[src/rtl/seq_det_pkg.sv]
// Shared defaults and helpers for the programmable serial sequence detector.
package seq_det_pkg;

  localparam int unsigned PAT_W_DEF = 5;
  localparam int unsigned LEN_W_DEF = $clog2(PAT_W_DEF + 1);
  localparam logic [PAT_W_DEF-1:0] PAT_DEF_VAL = 5'b10110;

  // Lengths above the pattern register width saturate to the full width.
  function automatic int unsigned clamp_len(input int unsigned len, input int unsigned pat_w);
    return (len > pat_w) ? pat_w : len;
  endfunction

endpackage

[src/rtl/seq_det_match_cnt.sv]
// Saturating match counter, cleared by reset or by a configuration load.
module seq_det_match_cnt #(
  parameter int unsigned CNT_W = 16
) (
  input  logic             clk_i,
  input  logic             rst_i,
  input  logic             clr_i,
  input  logic             inc_i,
  output logic [CNT_W-1:0] cnt_o
);

  logic [CNT_W-1:0] cnt_d, cnt_q;

  always_comb begin
    cnt_d = cnt_q;
    if (clr_i) begin
      cnt_d = '0;
    end else if (inc_i && (cnt_q != '1)) begin
      cnt_d = cnt_q + CNT_W'(1);
    end
  end

  always_ff @(posedge clk_i) begin
    if (rst_i) begin
      cnt_q <= '0;
    end else begin
      cnt_q <= cnt_d;
    end
  end

  assign cnt_o = cnt_q;

endmodule

[src/rtl/seq_det_prog.sv]
// Mealy serial sequence detector with a runtime-programmable pattern and overlap mode.
// Optional match counter enabled by defining SEQ_MATCH_CNT_EN.
module seq_det_prog
  import seq_det_pkg::*;
#(
  parameter int unsigned      PAT_W   = PAT_W_DEF,
  parameter logic [PAT_W-1:0] PAT_DEF = PAT_W'(PAT_DEF_VAL),
  parameter int unsigned      LEN_DEF = 5,
  parameter int unsigned      CNT_W   = 16,
  parameter int unsigned      LEN_W   = $clog2(PAT_W + 1)
) (
  input  logic             clk_i,
  input  logic             rst_i,
  input  logic             d_i,
  input  logic             valid_i,
  input  logic             cfg_load_i,
  input  logic [PAT_W-1:0] cfg_pat_i,
  input  logic [LEN_W-1:0] cfg_len_i,
  input  logic             cfg_ovl_i,
  output logic             sd_o
`ifdef SEQ_MATCH_CNT_EN
  ,
  output logic [CNT_W-1:0] cnt_o
`endif
);

  localparam logic [LEN_W-1:0] FillMax = LEN_W'(PAT_W - 1);

  logic [PAT_W-1:0] pat_q;
  logic [LEN_W-1:0] len_q;
  logic             ovl_q;
  logic [PAT_W-2:0] hist_d, hist_q;
  logic [LEN_W-1:0] fill_d, fill_q;

  logic [PAT_W-1:0] cand;
  logic [PAT_W-1:0] mask;
  logic [LEN_W-1:0] len_clamped;
  logic             fill_ok;
  logic             hit;

  assign cand        = {hist_q, d_i};
  assign len_clamped = LEN_W'(clamp_len(32'(cfg_len_i), PAT_W));

  // Only the low len_q bits of the candidate window take part in the compare.
  always_comb begin
    mask = '0;
    for (int unsigned i = 0; i < PAT_W; i++) begin
      mask[i] = (i < 32'(len_q));
    end
  end

  // fill + 1 >= len_q, evaluated one bit wider so len_q - 1 never underflows.
  assign fill_ok = ({1'b0, fill_q} + (LEN_W + 1)'(1)) >= {1'b0, len_q};

  assign hit  = valid_i & (len_q != '0) & fill_ok & (((cand ^ pat_q) & mask) == '0);
  assign sd_o = hit & ~rst_i & ~cfg_load_i;

  always_comb begin
    hist_d = hist_q;
    fill_d = fill_q;
    if (cfg_load_i) begin
      hist_d = '0;
      fill_d = '0;
    end else if (valid_i) begin
      hist_d = cand[PAT_W-2:0];
      if (sd_o && !ovl_q) begin
        fill_d = '0;
      end else if (fill_q != FillMax) begin
        fill_d = fill_q + LEN_W'(1);
      end
    end
  end

  always_ff @(posedge clk_i) begin
    if (rst_i) begin
      pat_q  <= PAT_DEF;
      len_q  <= LEN_W'(LEN_DEF);
      ovl_q  <= 1'b1;
      hist_q <= '0;
      fill_q <= '0;
    end else begin
      if (cfg_load_i) begin
        pat_q <= cfg_pat_i;
        len_q <= len_clamped;
        ovl_q <= cfg_ovl_i;
      end
      hist_q <= hist_d;
      fill_q <= fill_d;
    end
  end

`ifdef SEQ_MATCH_CNT_EN
  seq_det_match_cnt #(
    .CNT_W(CNT_W)
  ) u_match_cnt (
    .clk_i(clk_i),
    .rst_i(rst_i),
    .clr_i(cfg_load_i),
    .inc_i(sd_o),
    .cnt_o(cnt_o)
  );
`else
  logic [CNT_W-1:0] unused_cnt_w;
  assign unused_cnt_w = '0;
`endif

endmodule

[config.mk]
export PLATFORM = ihp-sg13g2
export DESIGN_NAME = seq_det_prog
export DESIGN_NICKNAME = d
export VERILOG_FILES = /design/src/rtl/seq_det_pkg.sv /design/src/rtl/seq_det_match_cnt.sv /design/src/rtl/seq_det_prog.sv
export SDC_FILE = /design/constraint.sdc
export NUM_CORES = 1
export LEC_CHECK = 0
export CAP_MARGIN = 0
export CORE_AREA = 20 20 83 86
export DETAILED_ROUTE_END_ITERATION = 16
export DIE_AREA = 0 0 103 106
export DONT_BUFFER_PORTS = 1
export PLACE_DENSITY = 0.58
export REMOVE_ABC_BUFFERS = 1
export SLEW_MARGIN = 20
export SYNTH_ARGS = -nofsm -noshare
export SYNTH_HDL_FRONTEND = slang
export SYNTH_SLANG_ARGS = --single-unit
[constraint.sdc]
create_clock -name clk_i -period 2.29 [get_ports clk_i]
set_input_delay 0.229 -clock clk_i [delete_from_list [all_inputs] [get_ports clk_i]]
set_output_delay 0.229 -clock clk_i [all_outputs]
set_load 0.05 [all_outputs]
==> impl_metrics.ini, run 1 <==
[outcome]
status = finished clean

[die]
initial_utilization_pct = 44.33
fp.dieArea_um2 = 10920
taps = 0
rows = 16
ioPinCount = 15
die_w_um = 103
die_h_um = 106
coreArea_um2 = 3774

[critical_path]
arrival_ns = 1.36
slowest_stage = nor2_1
cp-startpoint = fill_q[0]
crit_type = reg2out
crit_family = simple AND/OR/NAND/NOR gates
critical_path.max_stage_delay_ns = 0.41
crit_chain = nand2_1 -> a221oi_1 -> a221oi_1 -> nor2_1
start_kind = flip-flop
end_kind = output pin
crit_required_ns = 2.06
cp_max_fo = 6
regToRegStartpoint = hist_q[1]
crit_top_cell = a221oi_1
path_buf_inv = 0

[timing]
period_needed_ns = 1.589
drv_fanout = 0
tightest_slew_ns = 0.4474
setup_tns_ns = 0
grt_setup_unrepaired = false
period_share_pct = 69.38
hold_violations = 0
fmax_mhz = 629.4
fin_skew_ns = 0.008094
slew_headroom_pct = 82.16
fin_ws_ns = 0.7011
setup_viol = 0
slew_violations = 0

[clocking]
clock-sinks = 16
clk-insertion-delay-late_ns = 0.18
cts_buffer_depth = 2
cts_hold_buf = 0
cts-root-buf = buf_2
cts_setup_buffers = 0
cts_buffers = 5
cts_tree = done
clkTransAtPathRegs_ns = 0.05
cts.htree.levels = 2
cts_resized = 0

[drt]
drt_iter0_markers = 70
totalWireLength_mm = 2.814
viasPerCell = 5.952
wire_per_inst_um = 22.69
final_antenna_net_count = 0
dr.pass1.iters = 4
drc = 0
vias = 738

[power]
leakagePower_nw = 127.3
power_density_nw_per_um2 = 290.1
vdd_drop_max_mv = 1.541
total_power_uw = 517.5

[logic_synthesis]
netlist_instances = 107
synth-seq-cells = 16
ys_warn_count = 1
syn_area_per_cell_um2 = 15.63
synth_cell_type_count = 22
dominantRegCellSynth = dfrbpq_1
seq_area_frac_synth_pct = 46.85
syn-cell-area_um2 = 1673

[layout]
fillerInstances = 237
multi_input_area_um2 = 796.5
area_delta_synth_final_pct = 6.616
diodes = 0
drive_gt1_share_pct = 4.839
seqCellArea_um2 = 783.8
nNetsFinal = 140

[hold_path]
hold_class = in2reg
hold_start = rst_i

[grt]
grt_pass1_vias = 800
overflow = 0
antenna_found_initial = 0
grt_first_pass_wirelength_mm = 4.737
grt_start_max_net_pins = 17
grtUsageTotal_pct = 4.152

[placed_design]
place_congestion = 0.4996
port_buffers = 0
pre_cts_ws_ns = 0.9089

[run]
maxCapViolCount = 0
[report_power, final]
| group | switching (mW) | internal (mW) |
|---|---|---|
| registers | 0.00605 | 0.378 |
| clock network | 0.0591 | 0.0431 |
| logic | 0.0158 | 0.0149 |
| total | 0.0809 | 0.436 |
[worst reg2reg max path: stages (launching register included)]
cell	delay, ns
dfrbpq_1	0.21
xor2_1	0.14
a21oi_1	0.09
a221oi_1	0.35
o21ai_1	0.14
a21oi_1	0.08
[layer usage]
metal   up-vias  global-route usage (%)  share of wire (%)  wire [um]
Metal1      397                       -                  -          -
Metal2      313                   10.11                 51       1449
Metal3       28                   6.682                 45       1255
Metal4        0                  0.3678                3.9        110
Metal5        -                       0                  0          0
[cell usage in the layout (no fill, tap or decap)]
master	synthesis	routed
nor2b_1	2	2
nand3_1	4	4
a221oi_1	3	3
nor4_2	1	1
inv_1	5	5
o21ai_1	9	9
nor3_1	4	4
buf_1	2	2
mux2_1	4	4
nor4_1	1	1
dfrbpq_1	16	16
and4_1	1	1
a21oi_1	11	11
nand3b_1	1	1
and3_1	2	2
buf_2	0	5
or2_1	10	10
tiehi	1	16
nor2_1	4	4
nand2_1	15	15
xor2_1	4	4
nand2b_1	4	4
[worst paths after layout]
| kind | end | slack, ns | cells after the start |
|---|---|---|---|
| hold reg to reg | pat_q[0] | 0.31 | 2 |
| setup / recovery | sd_o | 0.70 | 4 |
| setup reg to reg | fill_q[0] | 1.16 | 5 |
| hold / removal | pat_q[0] | 0.1 | 1 |
[flip-flops by register name, indices dropped and copies added, names as in the netlist]
register  count
ovl_q         1
hist_q        4
fill_q        3
len_q         3
pat_q         5
[cell type report]
class	count	area share [%]
inverters	5	1.526
multi-input cells	80	44.66
clock buffers	5	2.543
flip-flops and latches	16	43.95
tie cells	16	6.511
repair buffers	2	0.8138
[synth_stat cells, types with 3 or more instances]
library cell | n | area [um2]
or2_1 | 10 | 90.72
dfrbpq_1 | 16 | 783.8
a221oi_1 | 3 | 43.55
a21oi_1 | 11 | 99.79
buf_4 | 3 | 43.55
nand3_1 | 4 | 36.29
xor2_1 | 4 | 58.06
mux2_1 | 4 | 72.58
nand2_1 | 15 | 108.9
nor2_1 | 4 | 29.03
o21ai_1 | 9 | 81.65
nand2b_1 | 4 | 36.29
nor3_1 | 4 | 36.29
inv_1 | 5 | 27.22
[kinds of logic (layout without fill, tap and decap cells)]
group	count (synthesis)	after routing	share of synthesized area, %
muxes	4	4	4.338
DFF	16	16	46.85
xor gates and xnor gates	4	4	3.471
buffers and inverters	10	12	5.098
other	1	16	0.4338
and+or+nand+nor	49	49	26.36
AOI/OAI and AO/OA	23	23	13.45
[per-stage QoR]
step,instance area [um2],hold slack (ns),std cells,utilization [%]
final,1784,0.09649,124,47.26
after global routing,1784,0.07037,124,47.26
after CTS,1784,0.09236,124,47.26
after global placement,1738,0.2884,119,46.06
after detailed placement,1738,0.2888,119,46.06
after floorplan,1724,0.2817,117,-
Note: power is estimated with default switching activity, not from simulation.
==> run 2: changes to the inputs <==
- PLACE_DENSITY: 0.58 -> 0.6
- clock period: 2.29 -> 1.45 ns (I/O delays scaled with it)
==> run 2 against run 1 <==
Net effect: die area did not move; non-clock buffer count grew 3; flip-flop and latch count stayed put; total power increased by 59%; worst hold slack got worse by 0.043 ns; first-iteration DRC count fell by 33%; routed wire length did not move; utilization is 0.82 points higher; global-route usage is 0.13 points lower; cell area rose by 1.7%; clock-buffer cell count stayed put; largest power group unchanged.
==> impl_metrics.ini, run 2 (same netlist as run 1, synthesis figures left out) <==
[timing]
setup_tns_ns = 0
hold_violations = 0
slew_violations = 0
drv_fanout = 0
setup_viol = 0
fmax_mhz = 753.6
fin_hold_ws_ns = 0.05397
grt_setup_unrepaired = false
tightest_slew_ns = 0.2762
period_needed_ns = 1.327
fin_ws_ns = 0.1231
period_share_pct = 91.51
slew_headroom_pct = 88.98
fin_skew_ns = 0.005800

[placed_design]
dp_hpwl_mm = 2.132
placed_cell_area_um2 = 1753
port_buffers = 0
pre_cts_ws_ns = 0.3260
place_congestion = 0.5014

[run]
maxCapViolCount = 0

[clocking]
cts_buffer_depth = 2
cts_tree = done
clk-insertion-delay-late_ns = 0.19
cts_resized = 0
cts_buffers = 5
cts.htree.levels = 2
cts-root-buf = buf_2
clock-sinks = 16
clkTransAtPathRegs_ns = 0.05

[layout]
largest_reg_flops = 5
drive_gt1_share_pct = 4.724
diodes = 0
top_regs = pat_q (5), hist_q (4)
fin_area_um2 = 1814
area_delta_synth_final_pct = 8.460
layout_common_cells = dfrbpq_1 (16), tiehi (16), nand2_1 (15)
nNetsFinal = 143
regMostFlops = pat_q

[critical_path]
crit_type = reg2out
crit_required_ns = 1.31
start_kind = flip-flop
arrival_ns = 1.18
crit_chain = nand2_1 -> a221oi_1 -> a221oi_1 -> nor2_1 -> buf_1
end_kind = output pin
crit_top_cell = a221oi_1
slowest_stage = dfrbpq_1
cp_max_fo = 6
crit_family = compound AO/OA/AOI/OAI gates
path_buf_inv = 1
critical_path.max_stage_delay_ns = 0.25

[drt]
viasPerCell = 5.764
drt_iter0_markers = 47
dr.pass1.iters = 4
final_antenna_net_count = 0
drc = 0
totalWireLength_mm = 2.814
wire_per_inst_um = 22.16
vias = 732

[grt]
grt_first_pass_wirelength_mm = 4.600
antenna_found_initial = 0
grt_pass1_vias = 762
grtUsageTotal_pct = 4.017
overflow = 0
grt_start_max_net_pins = 17

[power]
leakagePower_nw = 125.9
power_density_nw_per_um2 = 453.3
vdd_drop_max_mv = 2.878

[die]
fp.dieArea_um2 = 10920
coreArea_um2 = 3774
initial_utilization_pct = 44.33
die_h_um = 106
taps = 0
rows = 16
ioPinCount = 15
die_w_um = 103

[hold_path]
hold_class = in2reg

[outcome]
status = finished clean
-- run 2: cell types whose count changed in the layout (fill, tap and decap cells not counted), sizes merged --
| cell | previous run | this run |
|---|---|---|
| buf | 7 | 9 |
| dlygate4sd3 | 0 | 1 |
-- run 2: stage by stage --
step,total power [mW],util (%),instances
2_1_floorplan,0.6527,-,117
3_3_place_gp,0.6621,46.44,121
3_5_place_dp,0.6635,46.44,121
4_1_cts,0.8269,47.64,126
5_1_grt,0.8542,48.08,127
6_report,0.8224,48.08,127
-- run 2: worst paths after layout --
path / slack [ns] / end / from / cells after the start
max reg2reg: 0.31 / fill_q[2] / fill_q[0] / 6
min: 0.05 / hist_q[2] / valid_i / 2
max: 0.12 / sd_o / fill_q[0] / 5
min reg2reg: 0.31 / pat_q[0] / pat_q[0] / 2
-- run 2: timing repair --
action	CTS	global route
endpoints found under the hold margin	0	3
hold buffers	0	1
endpoints found under the setup margin	0	0
setup buffers	0	0
-- run 2: metal layers --
metal   vias up  GRT usage (%)  wire length [um]
Metal5        -              0                 0
Metal4        0              0                52
Metal3       18          6.485              1279
Metal2      309          10.11              1482
Metal1      405              -                 -
-- run 2: worst reg2reg max path, stage delays in order, from the launching register on --
cell      delay [ns]
dfrbpq_1        0.25
nand2_1         0.12
a221oi_1        0.18
a221oi_1        0.13
buf_1           0.14
o21ai_1         0.11
nand3_1         0.09
-- run 2: where the power goes --
part | switching, mW | internal (mW) | total (mW)
clock | 0.0955 | 0.0680 | 0.164
sequential | 0.00931 | 0.598 | 0.607
combinational | 0.0262 | 0.0256 | 0.0518
-- run 2: area by class of cell --
cell class / count / area [um2]
clock buffer: 5 / 45.36
fill: 238 / 1960
inverter: 5 / 27.22
multi-input combinational: 80 / 796.5
sequential: 16 / 783.8
tie: 16 / 116.1
timing repair buffer: 5 / 45.36
==> run 3: changes to the inputs <==
- PLACE_DENSITY: 0.6 -> 0.58
- clock period: 1.45 -> 1.6 ns (I/O delays scaled with it)
==> run 3 against run 2 <==
Net effect: flip-flop and latch count stayed put; sequential share of layout area up 0.17 points; clock skew fell by 0.0026 ns; combinational power is 11% lower; utilization down 0.19 points; critical path type unchanged; critical endpoint unchanged; largest power group unchanged.
==> impl_metrics.ini, run 3 (same netlist as run 1, synthesis figures left out) <==
[drt]
wl_metal2_mm = 1.489
totalWireLength_mm = 2.745
drt_iter0_markers = 50
dr_wl_metal4_um = 70
viasPerCell = 5.651
drc = 0
dr.pass1.iters = 4
wire_per_inst_um = 21.79
vias = 712
wl_metal3_mm = 1.154
final_antenna_net_count = 0

[timing]
period_share_pct = 88.30
hold_violations = 0
tightest_slew_ns = 0.3672
setup_tns_ns = 0
drv_fanout = 0
slew_headroom_pct = 85.35
grt_setup_unrepaired = false
fin_skew_ns = 0.003235
fmax_mhz = 707.8
slew_violations = 0
period_needed_ns = 1.413
setup_viol = 0

[layout]
largest_reg_flops = 5
layout_common_cells = dfrbpq_1 (16), tiehi (16), nand2_1 (15)
diodes = 0
instances_no_fill = 126
area_delta_synth_final_pct = 8.026
top_regs = pat_q (5), hist_q (4)
nNetsFinal = 142
regMostFlops = pat_q
drive_gt1_share_pct = 4.762
utilization_pct = 47.88

[clocking]
cts_tree = done
cts_buffer_depth = 2
cts_resized = 0
clock-sinks = 16
cts_buffers = 5
clk-insertion-delay-late_ns = 0.18
cts.htree.levels = 2
cts-root-buf = buf_2
clkTransAtPathRegs_ns = 0.05

[grt]
grtUsageTotal_pct = 3.911
grt_pass1_vias = 758
grt_start_max_net_pins = 17
antenna_found_initial = 0
grt_first_pass_wirelength_mm = 4.464
overflow = 0

[power]
power_density_nw_per_um2 = 410.4
p_seq_share_pct = 74.2
power_frac_comb_pct = 6.2
switching_power_uw = 115.4
clockPowerShare_pct = 19.6
power.share.switching_pct = 15.56
internal_power_uw = 626.1
leakagePower_nw = 126.6
total_power_uw = 741.6
vdd_drop_max_mv = 5.510

[critical_path]
slowest_stage = a221oi_1
critical_path.max_stage_delay_ns = 0.34
start_kind = flip-flop
crit_family = compound AO/OA/AOI/OAI gates
reg2regPathDepth = 5
crit_type = reg2out
path_buf_inv = 1
crit_chain = xor2_1 -> a21oi_1 -> a221oi_1 -> nor2_1 -> buf_1
cp_max_fo = 6
crit_required_ns = 1.44
arrival_ns = 1.25
cp.depth = 5
end_kind = output pin

[die]
die_h_um = 106
rows = 16
ioPinCount = 15
fp.dieArea_um2 = 10920
initial_utilization_pct = 44.33
coreArea_um2 = 3774
taps = 0
die_w_um = 103

[placed_design]
place_congestion = 0.5001
dp_hpwl_mm = 2.124
port_buffers = 0
place_inst = 120

[run]
maxCapViolCount = 0

[hold_path]
hold_class = in2reg
hold_depth = 1

[outcome]
status = finished clean
## run 3: cell types whose count changed in the layout (fill, tap and decap cells not counted)
cell,delta
buf_1,-1
## run 3: timing repair
action	CTS	global route
setup buffers	0	0
endpoints found under the hold margin	0	2
hold buffers	0	1
## run 3: per-layer routing
layer   global-route usage (%)  part of all wire, %
Metal2                   10.90                   54
Metal3                   5.563                   42
Metal4                       0                  2.6
Metal5                       0                  1.1
## run 3: worst reg2reg max path: stages, from the launching register on
cell,delay (ns)
dfrbpq_1,0.21
xor2_1,0.14
a21oi_1,0.09
a221oi_1,0.34
o21ai_1,0.14
a21oi_1,0.08
## run 3: cell type report
cell class	instances	area [um2]
Clock buffer	5	45.36
Fill cell	236	1967
Inverter	5	27.22
Timing Repair Buffer	4	38.10
Tie cell	16	116.1
Sequential cell	16	783.8
Multi-Input combinational cell	80	796.5
## run 3: path summary, 6_finish.rpt
| check | startpoint | end | slack (ns) |
|---|---|---|---|
| setup / recovery | hist_q[1] | sd_o | 0.19 |
| hold / removal | rst_i | pat_q[3] | 0.02 |
| setup reg to reg | hist_q[1] | fill_q[0] | 0.50 |
| hold reg to reg | pat_q[0] | pat_q[0] | 0.32 |
## run 3: through the flow
stage | cell area [um2] | hold slack [ns] | setup slack [ns]
2_1_floorplan | 1724 | 0.2127 | 0.4388
3_3_place_gp | 1745 | 0.2183 | 0.3759
3_5_place_dp | 1745 | 0.2196 | 0.3817
4_1_cts | 1791 | 0.01150 | 0.1626
5_1_grt | 1807 | 0.002085 | 0.01714
6_report | 1807 | 0.02392 | 0.1873
## run 3: power groups by stage
stage | clock network (mW) | registers, mW | logic, mW
6_report | 0.145 | 0.550 | 0.0461
4_1_cts | 0.153 | 0.550 | 0.0436
3_5_place_dp | 0 | 0.557 | 0.0434
5_1_grt | 0.166 | 0.551 | 0.0510
2_1_floorplan | 0 | 0.554 | 0.0373
3_3_place_gp | 0 | 0.557 | 0.0431
